## src/rtl/id_decode_stage_pkg.sv

```systemverilog
// Shared encodings for the RV32I integer-ALU decode stage: ALU opcodes,
// major opcodes, funct3/funct7 values and the funct3-to-ALU mapping.
package id_decode_stage_pkg;

    typedef enum logic [3:0] {
        ALU_ADD = 4'd0,
        ALU_SUB = 4'd1,
        ALU_SLT = 4'd2,
        ALU_LUI = 4'd3,
        ALU_AND = 4'd4,
        ALU_OR  = 4'd5,
        ALU_XOR = 4'd6,
        ALU_SLL = 4'd7,
        ALU_SRL = 4'd8,
        ALU_SRA = 4'd9
    } alu_op_e;

    localparam logic [6:0] OPC_OP     = 7'b0110011;
    localparam logic [6:0] OPC_OP_IMM = 7'b0010011;
    localparam logic [6:0] OPC_LUI    = 7'b0110111;
    localparam logic [6:0] OPC_AUIPC  = 7'b0010111;

    localparam logic [2:0] F3_ADD_SUB = 3'b000;
    localparam logic [2:0] F3_SLL     = 3'b001;
    localparam logic [2:0] F3_SLT     = 3'b010;
    localparam logic [2:0] F3_SLTU    = 3'b011;
    localparam logic [2:0] F3_XOR     = 3'b100;
    localparam logic [2:0] F3_SRL_SRA = 3'b101;
    localparam logic [2:0] F3_OR      = 3'b110;
    localparam logic [2:0] F3_AND     = 3'b111;

    localparam logic [6:0] F7_BASE = 7'b0000000;
    localparam logic [6:0] F7_ALT  = 7'b0100000;

    // alt selects SUB / SRA; it only has meaning for funct3 000 and 101
    function automatic alu_op_e f3_to_alu(input logic [2:0] f3, input logic alt);
        alu_op_e op;
        case (f3)
            F3_ADD_SUB: op = alt ? ALU_SUB : ALU_ADD;
            F3_SLL:     op = ALU_SLL;
            F3_SLT:     op = ALU_SLT;
            F3_SLTU:    op = ALU_SLT;
            F3_XOR:     op = ALU_XOR;
            F3_SRL_SRA: op = alt ? ALU_SRA : ALU_SRL;
            F3_OR:      op = ALU_OR;
            F3_AND:     op = ALU_AND;
            default:    op = ALU_ADD;
        endcase
        return op;
    endfunction

endpackage

```

## src/rtl/id_decode_stage_imm_gen.sv

```systemverilog
// I-type (sign-extended 12-bit) and U-type (upper 20-bit) immediate generator.
module id_imm_gen
    import id_decode_stage_pkg::*;
(
    input  logic [31:12] i_instr_hi,
    output logic [31:0]  o_imm_i,
    output logic [31:0]  o_imm_u
);

    assign o_imm_i = {{20{i_instr_hi[31]}}, i_instr_hi[31:20]};
    assign o_imm_u = {i_instr_hi[31:12], 12'b0};

endmodule

```

## src/rtl/id_decode_stage.sv

```systemverilog
// RV32I integer-ALU decode with one-level EX forwarding and the ID/EX
// pipeline register behind a valid/ready handshake.
module id_decode_stage
    import id_decode_stage_pkg::*;
#(
    parameter int XLEN = 32
) (
    input  logic            clk,
    input  logic            rst_n,
    input  logic            if_valid,
    input  logic [31:0]     if_instr,
    input  logic [XLEN-1:0] if_pc,
    output logic            id_ready,
    output logic [4:0]      rs1_addr,
    output logic [4:0]      rs2_addr,
    input  logic [XLEN-1:0] rs1_data,
    input  logic [XLEN-1:0] rs2_data,
    input  logic [XLEN-1:0] ex_result,
    input  logic            ex_ready,
    input  logic            flush,
    output logic            ex_valid,
    output logic [3:0]      ex_alu_op,
    output logic            ex_is_signed,
    output logic [XLEN-1:0] ex_a,
    output logic [XLEN-1:0] ex_b,
    output logic [4:0]      ex_rd,
    output logic            ex_reg_write,
    output logic            ex_illegal
);

    logic            r_valid;
    logic [3:0]      r_alu_op;
    logic            r_is_signed;
    logic [XLEN-1:0] r_a;
    logic [XLEN-1:0] r_b;
    logic [4:0]      r_rd;
    logic            r_reg_write;
    logic            r_illegal;

    logic [6:0]      w_opcode;
    logic [2:0]      w_funct3;
    logic [6:0]      w_funct7;
    logic [4:0]      w_rd;
    logic            w_is_shift;
    logic [XLEN-1:0] w_imm_i;
    logic [XLEN-1:0] w_imm_u;
    logic [XLEN-1:0] w_rs1_fwd;
    logic [XLEN-1:0] w_rs2_fwd;
    alu_op_e         w_alu_op;
    logic            w_is_signed;
    logic [XLEN-1:0] w_a;
    logic [XLEN-1:0] w_b;
    logic            w_legal;
    logic            w_reg_write;

    assign w_opcode   = if_instr[6:0];
    assign w_rd       = if_instr[11:7];
    assign w_funct3   = if_instr[14:12];
    assign w_funct7   = if_instr[31:25];
    assign rs1_addr   = if_instr[19:15];
    assign rs2_addr   = if_instr[24:20];
    assign w_is_shift = (w_funct3 == F3_SLL) | (w_funct3 == F3_SRL_SRA);

    id_imm_gen u_imm_gen (
        .i_instr_hi (if_instr[31:12]),
        .o_imm_i    (w_imm_i),
        .o_imm_u    (w_imm_u)
    );

    // A stalled producer still forwards: qualification ignores ex_ready
    assign w_rs1_fwd = (r_valid & r_reg_write & (r_rd == rs1_addr) & (rs1_addr != 5'd0))
                       ? ex_result : rs1_data;
    assign w_rs2_fwd = (r_valid & r_reg_write & (r_rd == rs2_addr) & (rs2_addr != 5'd0))
                       ? ex_result : rs2_data;

    // Instruction decode into the ALU operand/opcode bundle
    always_comb begin
        w_alu_op    = ALU_ADD;
        w_is_signed = 1'b0;
        w_a         = {XLEN{1'b0}};
        w_b         = {XLEN{1'b0}};
        w_legal     = 1'b0;
        case (w_opcode)
            OPC_OP: begin
                w_alu_op    = f3_to_alu(w_funct3, w_funct7 == F7_ALT);
                w_is_signed = (w_funct3 == F3_SLT);
                w_a         = w_rs1_fwd;
                if (w_is_shift) begin
                    w_b = {{(XLEN-5){1'b0}}, w_rs2_fwd[4:0]};
                end else begin
                    w_b = w_rs2_fwd;
                end
                w_legal = (w_funct7 == F7_BASE) |
                          ((w_funct7 == F7_ALT) &
                           ((w_funct3 == F3_ADD_SUB) | (w_funct3 == F3_SRL_SRA)));
            end
            OPC_OP_IMM: begin
                // imm bit 30 only means "arithmetic" for right shifts
                w_alu_op    = f3_to_alu(w_funct3,
                                        (w_funct3 == F3_SRL_SRA) & (w_funct7 == F7_ALT));
                w_is_signed = (w_funct3 == F3_SLT);
                w_a         = w_rs1_fwd;
                if (w_is_shift) begin
                    w_b     = {{(XLEN-5){1'b0}}, rs2_addr};
                    w_legal = (w_funct7 == F7_BASE) |
                              ((w_funct7 == F7_ALT) & (w_funct3 == F3_SRL_SRA));
                end else begin
                    w_b     = w_imm_i;
                    w_legal = 1'b1;
                end
            end
            OPC_LUI: begin
                w_alu_op = ALU_LUI;
                w_b      = w_imm_u;
                w_legal  = 1'b1;
            end
            OPC_AUIPC: begin
                w_alu_op = ALU_ADD;
                w_a      = if_pc;
                w_b      = w_imm_u;
                w_legal  = 1'b1;
            end
            default: begin
                w_legal = 1'b0;
            end
        endcase
        w_reg_write = w_legal & (w_rd != 5'd0);
    end

    assign id_ready = ~r_valid | ex_ready;

    // ID/EX pipeline register: flush beats load, load beats drain
    always_ff @(posedge clk or negedge rst_n) begin
        if (!rst_n) begin
            r_valid     <= 1'b0;
            r_alu_op    <= 4'd0;
            r_is_signed <= 1'b0;
            r_a         <= {XLEN{1'b0}};
            r_b         <= {XLEN{1'b0}};
            r_rd        <= 5'd0;
            r_reg_write <= 1'b0;
            r_illegal   <= 1'b0;
        end else if (flush) begin
            r_valid <= 1'b0;
        end else if (if_valid & id_ready) begin
            r_valid     <= 1'b1;
            r_alu_op    <= w_alu_op;
            r_is_signed <= w_is_signed;
            r_a         <= w_a;
            r_b         <= w_b;
            r_rd        <= w_rd;
            r_reg_write <= w_reg_write;
            r_illegal   <= ~w_legal;
        end else if (ex_ready) begin
            r_valid <= 1'b0;
        end else begin
            r_valid <= r_valid;
        end
    end

    assign ex_valid     = r_valid;
    assign ex_alu_op    = r_alu_op;
    assign ex_is_signed = r_is_signed;
    assign ex_a         = r_a;
    assign ex_b         = r_b;
    assign ex_rd        = r_rd;
    assign ex_reg_write = r_reg_write;
    assign ex_illegal   = r_illegal;

endmodule

```

## config.mk

```make
export PLATFORM = asap7
export DESIGN_NAME = id_decode_stage
export DESIGN_NICKNAME = d
export VERILOG_FILES = /design/src/rtl/id_decode_stage_pkg.sv /design/src/rtl/id_decode_stage_imm_gen.sv /design/src/rtl/id_decode_stage.sv
export SDC_FILE = /design/constraint.sdc
export NUM_CORES = 1
export LEC_CHECK = 0
export BUFFER_PORTS_ARGS = -buffer_cell BUFx2_ASAP7_75t_R
export CAP_MARGIN = 20
export CORE_ASPECT_RATIO = 0.5
export CORE_MARGIN = 1
export CORE_UTILIZATION = 40
export CORNER = TC
export CTS_CLUSTER_DIAMETER = 15
export DETAILED_ROUTE_END_ITERATION = 6
export PLACE_DENSITY = 0.74
export SYNTH_ARGS = -nofsm -noshare
export SYNTH_HDL_FRONTEND = slang
export SYNTH_SLANG_ARGS = --single-unit
```

## constraint.sdc

```tcl
# times in ps, capacitances in fF
create_clock -name clk -period 280 [get_ports clk]
set_input_delay 28 -clock clk [delete_from_list [all_inputs] [get_ports clk]]
set_output_delay 28 -clock clk [all_outputs]
set_load 2 [all_outputs]
```

## Word-level counts from Yosys, hierarchy flattened

Cells that the tools add are included.

- Bits of input ports: 165
- Logic and storage cells: 68
- Register bits: 77

- Reduce and logical (&&, ||, !) cells: 10
- Muxes and demuxes: 19
- Equality and inequality tests: 14
- Bitwise gates (word level): 17

Operators by type and width:

| cell | number |
|---|---|
| two-way mux 32 bit | 4 |
| case mux 32 bit (3 select lines) | 1 |
| case mux 32 bit (2 select lines) | 1 |
| case mux 4 bit (7 select lines) | 2 |
| == test 7 x 6 -> 1 bit (second input constant) | 3 |
| nonzero test 5 bit | 3 |
| == test 7 x 5 -> 1 bit (second input constant) | 2 |
| == test 3 bit (second input constant) | 4 |
| case mux 4 bit (3 select lines) | 1 |
| == test 5 bit | 2 |
| bitwise AND 1 bit | 9 |
| two-way mux 1 bit | 9 |
| logical NOT 7 bit | 1 |
| == test 3 x 2 -> 1 bit (second input constant) | 2 |
| OR reduction 2 bit | 3 |
| OR 1 bit | 5 |
| == test 3 x 1 -> 1 bit (second input constant) | 1 |
| logical NOT 3 bit | 1 |
| inverter 1 bit | 3 |
| case mux 1 bit (3 select lines) | 1 |
| nonzero test 3 bit | 1 |
| AND reduction 2 bit | 1 |

## Longest topological paths before layout

Gate-level depths: netlist of run 1.

- Depth in word-level cells: 6
- Gate-level depth with buffers: 7
- Gate-level depth less buffers: 6

## By module

From an unflattened synthesis of run 1, not the netlist that was laid out.

- Cells, all modules: 672
- Area, all modules: 86.561 um^2

Modules (own cells, without submodules):

| module | area each (um^2) | cells an instance | times used | seq. area each (um^2) |
|---|---|---|---|---|
| id_decode_stage | 81.852 | 607 | 1 | 29.189 |
| id_imm_gen | 4.709 | 65 | 1 | 0.000 |

## Least setup slack after synthesis of run 1

Ideal clock, no wire load.

- Path type: reg2reg
- From: reg r_rd[0] (netlist: ex_rd[0])
- To: reg r_a[30] (netlist: ex_a[30])
- Clock period less this slack: 297.8 ps
- Buffers on the path: 1
- Cell stages (with the launch flop): 7
- Library setup time: 28.5 ps
- Data arrival time: 269.3 ps
- Required time: 251.5 ps
- Setup slack: -17.8 ps
- Path through: DFFASRHQNx1 -> XNOR2x1 -> OR5x1 -> OR4x1 -> BUFx6f -> OA211x2 -> AOI22x1

- Cells in the longest elaborated chain, start to end: 5

RTL lines:

| element | RTL line | text |
|---|---|---|
| start, declared | id_decode_stage.sv:36 | `logic [4:0] r_rd;` |
| start signal, assigned | id_decode_stage.sv:151 | `r_rd <= w_rd;` |
| == test 5 bit | id_decode_stage.sv:71 | `assign w_rs1_fwd = (r_valid & r_reg_write & (r_rd == rs1_addr) & (rs1_addr != 5'd0))` |
| bitwise AND 1 bit (2 in series) | id_decode_stage.sv:71 |  |
| two-way mux 32 bit | id_decode_stage.sv:72 | `? ex_result : rs1_data;` |
| case mux 32 bit (2 select lines) | id_decode_stage.sv:83 | `case (w_opcode)` |
| end signal, assigned | id_decode_stage.sv:138 | `r_a <= {XLEN{1'b0}};` |
| end signal, assigned | id_decode_stage.sv:149 | `r_a <= w_a;` |
| end, declared | id_decode_stage.sv:34 | `logic [XLEN-1:0] r_a;` |

Every way passes these cells.
A chain may end at the register's enable or synchronous reset.

## Worst setup path after layout of run 1

- From: reg r_rd[3] (netlist: ex_rd[3])
- To: reg r_a[2] (netlist: ex_a[2])

Same word-level chain as after synthesis.

==> results.sh, run 1 <==
export IMPL_drive_gt1_frac=0.501
export IMPL_detail_route_antenna_nets=0
export IMPL_vias_per_cell=7.15
export IMPL_setup_tns_ps=-1119
export IMPL_die_h_um=12.0
export IMPL_syn_area_um2=79.3
export IMPL_cp_start_kind="flop"
export IMPL_path_class="reg2reg"
export IMPL_yosysWarningCount=1
export IMPL_ys_ff_latch=77
export IMPL_n_antenna_cell=0
export IMPL_dp_hpwl_mm=2.00
export IMPL_finalInstanceArea_um2=112
export IMPL_area_growth_syn_to_layout_pct=41.2
export IMPL_skew_ps=3.83
export IMPL_routed_wl_mm=2.52
export IMPL_rsz0062_at_grt="true"
export IMPL_drt_pass1_iter_count=4
export IMPL_fill_cells=1042
export IMPL_numClockSinks=77
export IMPL_drtIter0Drc=181
export IMPL_multi_input_area_um2=41.8
export IMPL_final_max_slew_viol_count=0
export IMPL_first_global_vias=7373
export IMPL_dpl_worst_slack_ps=-24.2
export IMPL_power_leakage_uw=0.0870
export IMPL_place_area_um2=105
export IMPL_drc=0
export IMPL_synth_seq_area_share=0.368
export IMPL_total_power_uw=878
export IMPL_worst_setup_path_end_kind="flop"
export IMPL_grt_max_degree=43
export IMPL_r2r_end="ex_a[2]$_DFFE_PN0P_"
export IMPL_grtUsageTotal=0.114
export IMPL_fp_dieArea_um2=262
export IMPL_whs_endpoint="ex_b[9]$_DFFE_PN0P_"
export IMPL_hold_viol=0
export IMPL_period_share=1.08
export IMPL_fin_ws_ps=-22.9
export IMPL_avgSynthCellArea_um2=0.129
export IMPL_clk_pin_slew_ps=24
export IMPL_mostFrequentLayoutCells="BUFx2, INVx1, DFFASRHQNx1, TIEHIx1, AO221x1"
export IMPL_std_cell_rows=36
export IMPL_grt_first_pass_wirelength_mm=3.69
export IMPL_fmax_mhz=3300
export IMPL_gp_congestion=0.571
export IMPL_drv_cap=0
export IMPL_final_common_cell="BUFx2"
export IMPL_start_util=0.411
export IMPL_core_um2=193
export IMPL_power_density_mw_per_mm2=7840
export IMPL_cts_tree="built"
export IMPL_avgRoutedWirePerCell_um=2.34
export IMPL_final_seq_area_um2=29.2
export IMPL_clockRootBuffer="BUFx4"
export IMPL_insertion_delay_ps=64
export IMPL_grt_overflow_total=0
export IMPL_outcome="finished with violations"
export IMPL_hold_depth=4
export IMPL_fin_crit_ps=303
export IMPL_crit_fanout=8
export IMPL_peakVddDrop_mv=2.84
export IMPL_die_w_um=21.9
export IMPL_setup_viol=64
export IMPL_startpoint="ex_rd[3]$_DFFE_PN0P_"
export IMPL_reg2reg_setup_slack_ps=-23
export IMPL_clk_path_buf_depth=2
export IMPL_synth_cells=614
export IMPL_io_pins=253
export IMPL_port_buffers=252
export IMPL_tightest_slew_ps=156
export IMPL_relSlewSlack=0.513
export IMPL_hp_class="in2reg"
export IMPL_nNetsFinal=1168
export IMPL_rr_startpoint="ex_rd[3]$_DFFE_PN0P_"
export IMPL_critical_path_arrival_ps=350
export IMPL_hp_start="if_instr[29]"
export IMPL_violations="setup timing"
export IMPL_cts_made_buffers=9
export IMPL_critPathRequiredTime_ps=327
export IMPL_synthDistinctLibCells=40
export IMPL_vias=7719
export IMPL_htreeDepth=3
export IMPL_r2r_cells=6
worst max path at each step:
stage / endpoint / slack, ps / cells after the start
after floorplan: ex_a[30]$_DFFE_PN0P_ / -14 / 6
after global placement: ex_a[21]$_DFFE_PN0P_ / -20 / 6
after detailed placement: ex_a[21]$_DFFE_PN0P_ / -24 / 6
after CTS: ex_a[8]$_DFFE_PN0P_ / -21 / 6
after global routing: ex_b[8]$_DFFE_PN0P_ / -27 / 7
final: ex_a[2]$_DFFE_PN0P_ / -23 / 6
Yosys cell counts:
cell,instances,share of area
OR2x2,3,0.0033
AND4x1,34,0.044
NOR2x1,35,0.039
BUFx12f,3,0.0099
OAI21x1,2,0.0029
NAND2x1,33,0.036
BUFx2,28,0.026
XOR2x2,1,0.0020
DFFASRHQNx1,77,0.37
AO211x2,1,0.0029
AND2x2,18,0.020
OR5x1,6,0.0088
AOI21x1,4,0.0059
AO21x2,1,0.0013
AND5x1,1,0.0015
AND4x2,1,0.0015
XNOR2x2,4,0.0081
OR4x1,4,0.0051
TIEHIx1,1,0.00055
BUFx3,13,0.014
INVx1,135,0.074
AO21x1,27,0.030
OA31x2,2,0.0055
XNOR2x1,6,0.013
OR3x1,15,0.017
AOI211x1,1,0.0022
OA211x2,9,0.013
AND5x2,2,0.0074
AOI221x1,1,0.0026
BUFx6f,4,0.0074
OR5x2,1,0.0017
AO221x1,47,0.086
OAI22x1,1,0.0018
OA22x2,37,0.068
OA21x2,14,0.018
AND3x1,34,0.038
AO31x2,1,0.0029
AND3x4,1,0.0026
AOI22x1,1,0.0018
OR3x2,5,0.0064
metrics by stage:
stage / utilization / hold slack, ps / std cells
finish: 0.580 / 3.40 / 1079
CTS: 0.571 / 0.469 / 1070
global route: 0.580 / 0.0634 / 1079
global placement: 0.543 / 56.0 / 1013
detailed placement: 0.543 / 57.2 / 1013
floorplan: - / 6.84 / 690
power by group:
group	switching, µW	total, µW	internal, µW
clock network	117	223	106
logic	166	334	168
registers	23.2	322	298
total	305	878	573
cell families after synthesis:
family,synth area share
buf+inv,0.132
compound gates,0.245
other cells,0.000551
xor+xnor,0.0233
flops,0.368
simple gates,0.231
critical path, cell delays in order, from the launching register on:
cell	delay (ps)
DFFASRHQNx1	70
XNOR2x1	27
OR5x1	49
OR4x2	65
BUFx6f	37
NOR2x2	12
OA22x2	22
what timing repair did:
action                     in CTS  in global routing
pin swaps                       3                  9
setup buffers                   2                  2
hold buffers                   38                  6
hold endpoints to repair       52                  7
setup endpoints to repair      63                 66
resized for setup              16                 17
gates cloned                    2                  2
flip-flops by register name (all words and copies together), names as in the netlist:
signal and count:
ex_rd 5, ex_alu_op 4, ex_b 32, ex_reg_write 1
ex_is_signed 1, ex_a 32, ex_valid 1, ex_illegal 1
per-layer routing:
layer,wire (µm),GRT usage
M2,825,0.243
M3,1160,0.229
M4,317,0.0395
M5,216,0.0481
M6,0,0
M7,0,0
layout make-up:
| cell class | count | share of cell area |
|---|---|---|
| sequential | 77 | 0.261 |
| clock buffer | 13 | 0.0141 |
| multi-input combinational | 353 | 0.373 |
| tap | 72 | 0.0188 |
| clock inverter | 2 | 0.00156 |
| timing repair buffer | 350 | 0.249 |
| tie | 77 | 0.0301 |
| inverter | 135 | 0.0527 |
Power figures use the tool's default switching activity.
==> run 2: changes to the inputs <==
--- a/config.mk
+++ b/config.mk
@@ -13,7 +13,7 @@
 export CORNER = TC
 export CTS_CLUSTER_DIAMETER = 15
 export DETAILED_ROUTE_END_ITERATION = 6
-export PLACE_DENSITY = 0.74
+export PLACE_DENSITY = 0.7
 export SYNTH_ARGS = -nofsm -noshare
 export SYNTH_HDL_FRONTEND = slang
 export SYNTH_SLANG_ARGS = --single-unit
==> run 2 against run 1 <==
The flow still finishes with violations (setup timing). Die area is the same. Non-clock buffer count is 5 higher. First-iteration DRC count grew 8.8%. Critical path depth did not move. Worst hold slack got worse by 1.1 ps. Via count up 0.34%. Largest power group unchanged. Power is 0.33% lower. Critical endpoint is now ex_a[9]$_DFFE_PN0P_. Clock skew fell by 0.062 ps. Combinational power down 1%. Setup slack worse by 3.1 ps.
==> results.sh, run 2 (same netlist as run 1, synthesis figures left out) <==
export IMPL_outcome="finished with violations"
export IMPL_violations="setup timing"
export IMPL_vias=7745
export IMPL_path_class="reg2reg"
export IMPL_clk_path_buf_depth=2
export IMPL_hold_depth=4
export IMPL_nNetsFinal=1173
export IMPL_gp_congestion=0.576
export IMPL_hp_class="in2reg"
export IMPL_mostFrequentLayoutCells="BUFx2, INVx1, DFFASRHQNx1, TIEHIx1, AO221x1"
export IMPL_drt_pass1_iter_count=6
export IMPL_fp_dieArea_um2=262
export IMPL_grt_max_degree=32
export IMPL_die_w_um=21.9
export IMPL_numClockSinks=77
export IMPL_fmax_mhz=3270
export IMPL_avgRoutedWirePerCell_um=2.36
export IMPL_clockRootBuffer="BUFx4"
export IMPL_total_power_uw=876
export IMPL_path_buf_inv=1
export IMPL_htreeDepth=3
export IMPL_peakVddDrop_mv=3.38
export IMPL_skew_ps=3.77
export IMPL_critPathRequiredTime_ps=327
export IMPL_setup_viol=64
export IMPL_r2r_end="ex_a[9]$_DFFE_PN0P_"
export IMPL_hp_start="rs1_data[30]"
export IMPL_whs_endpoint="ex_a[30]$_DFFE_PN0P_"
export IMPL_cp_start_kind="flop"
export IMPL_final_max_slew_viol_count=0
export IMPL_internal_power_uw=579
export IMPL_p_sw_uw=297
export IMPL_vias_per_cell=7.14
export IMPL_drtIter0Drc=197
export IMPL_grt_first_pass_wirelength_mm=3.70
export IMPL_grtUsageTotal=0.115
export IMPL_p_seq_frac=0.365
export IMPL_power_density_mw_per_mm2=7820
export IMPL_n_antenna_cell=0
export IMPL_swShare=0.339
export IMPL_grt_overflow_total=0
export IMPL_first_global_vias=7297
export IMPL_rsz0062_at_grt="true"
export IMPL_max_stage_delay_ps=67
export IMPL_p_clk_frac=0.258
export IMPL_die_h_um=12.0
export IMPL_r2r_cells=6
export IMPL_hold_viol=0
export IMPL_io_pins=253
export IMPL_reg2reg_setup_slack_ps=-26
export IMPL_dp_hpwl_mm=2.03
export IMPL_crit_fanout=8
export IMPL_fin_ws_ps=-26.0
export IMPL_tightest_slew_ps=111
export IMPL_critical_path_arrival_ps=353
export IMPL_rr_startpoint="ex_reg_write$_DFFE_PN0P_"
export IMPL_drv_cap=0
export IMPL_drive_gt1_frac=0.496
export IMPL_combPwrFrac=0.377
export IMPL_port_buffers=252
export IMPL_core_um2=193
export IMPL_std_cell_rows=36
export IMPL_worst_setup_path_end_kind="flop"
export IMPL_cts_tree="built"
export IMPL_cts_made_buffers=9
export IMPL_crit_family="simple AND/OR/NAND/NOR gates"
export IMPL_insertion_delay_ps=64
export IMPL_cpMaxStageDelayCell="OR4x2"
export IMPL_drc=0
export IMPL_setup_tns_ps=-1249
export IMPL_final_common_cell="BUFx2"
export IMPL_area_growth_syn_to_layout_pct=41.3
export IMPL_crit_path_cell_trace="OR2x2 > OR5x1 > OR4x2 > BUFx12f > NOR2x1 > OA22x2"
export IMPL_start_util=0.411
export IMPL_relSlewSlack=0.654
export IMPL_period_share=1.09
export IMPL_detail_route_antenna_nets=0
export IMPL_fin_crit_ps=306
export IMPL_whs_ps=2.26
export IMPL_clk_pin_slew_ps=27
export IMPL_routed_wl_mm=2.56
export IMPL_power_leakage_uw=0.0880
==> run 2: changes by cell type in the layout (fill, tap and decap cells not counted), moves of 2 or more <==
cell     change
BUFx3        +3
BUFx6f       +4
INVx4        -2
NAND2x1      +8
NAND2x2      -8
==> run 2: timing repair <==
action	4_1_cts	5_1_grt
gates cloned	2	3
resized for setup	10	17
endpoints found under the setup margin	63	63
endpoints found under the hold margin	43	13
pin swaps	18	46
hold buffers	31	14
setup buffers	0	2
==> run 2: worst max-delay path by stage <==
stage	end	cells after the start	slack (ps)	from
after global placement	ex_a[8]$_DFFE_PN0P_	6	-15	ex_rd[1]$_DFFE_PN0P_
after detailed placement	ex_a[21]$_DFFE_PN0P_	6	-19	ex_rd[1]$_DFFE_PN0P_
final	ex_a[9]$_DFFE_PN0P_	6	-26	ex_reg_write$_DFFE_PN0P_
after global routing	ex_a[5]$_DFFE_PN0P_	6	-31	ex_rd[3]$_DFFE_PN0P_
after CTS	ex_b[6]$_DFFE_PN0P_	7	-22	ex_rd[3]$_DFFE_PN0P_
after floorplan	ex_a[30]$_DFFE_PN0P_	6	-14	ex_rd[3]$_DFFE_PN0P_
==> run 2: layout make-up <==
cell class,instances,area (µm²)
Clock buffer,15,1.79
Tie cell,77,3.37
Timing Repair Buffer,355,28.3
Fill cell,1087,81.1
Multi-Input combinational cell,353,41.3
Sequential cell,77,29.2
Inverter,135,5.90
Tap cell,72,2.10
==> run 2: power by group through the flow <==
stage / clock network [µW] / logic (µW) / registers [µW]
after floorplan: 0 / 179 / 327
after global placement: 0 / 314 / 327
after detailed placement: 0 / 316 / 327
after CTS: 228 / 326 / 320
after global routing: 239 / 345 / 322
final: 226 / 330 / 320
==> run 2: worst min-delay path, delay by kind of cell <==
kind,cells,cell delay (ps)
buf+inv,2,33
compound gates,1,11
simple gates,1,13
==> run 2: layer usage <==
metal / wire length (µm) / GRT usage
M3: 1160 / 0.229
M4: 348 / 0.0478
M5: 218 / 0.0452
M6: 0 / 0
M7: 0 / 0
M2: 836 / 0.241
==> run 2: metrics by stage <==
step	cell area (µm²)	setup WS, ps	util	std cells
global route	112	-31.1	0.580	1084
detailed placement	105	-18.6	0.545	1017
CTS	110	-21.7	0.568	1065
finish	112	-26.0	0.580	1084
floorplan	84.0	-14.2	-	690
global placement	105	-15.5	0.545	1017
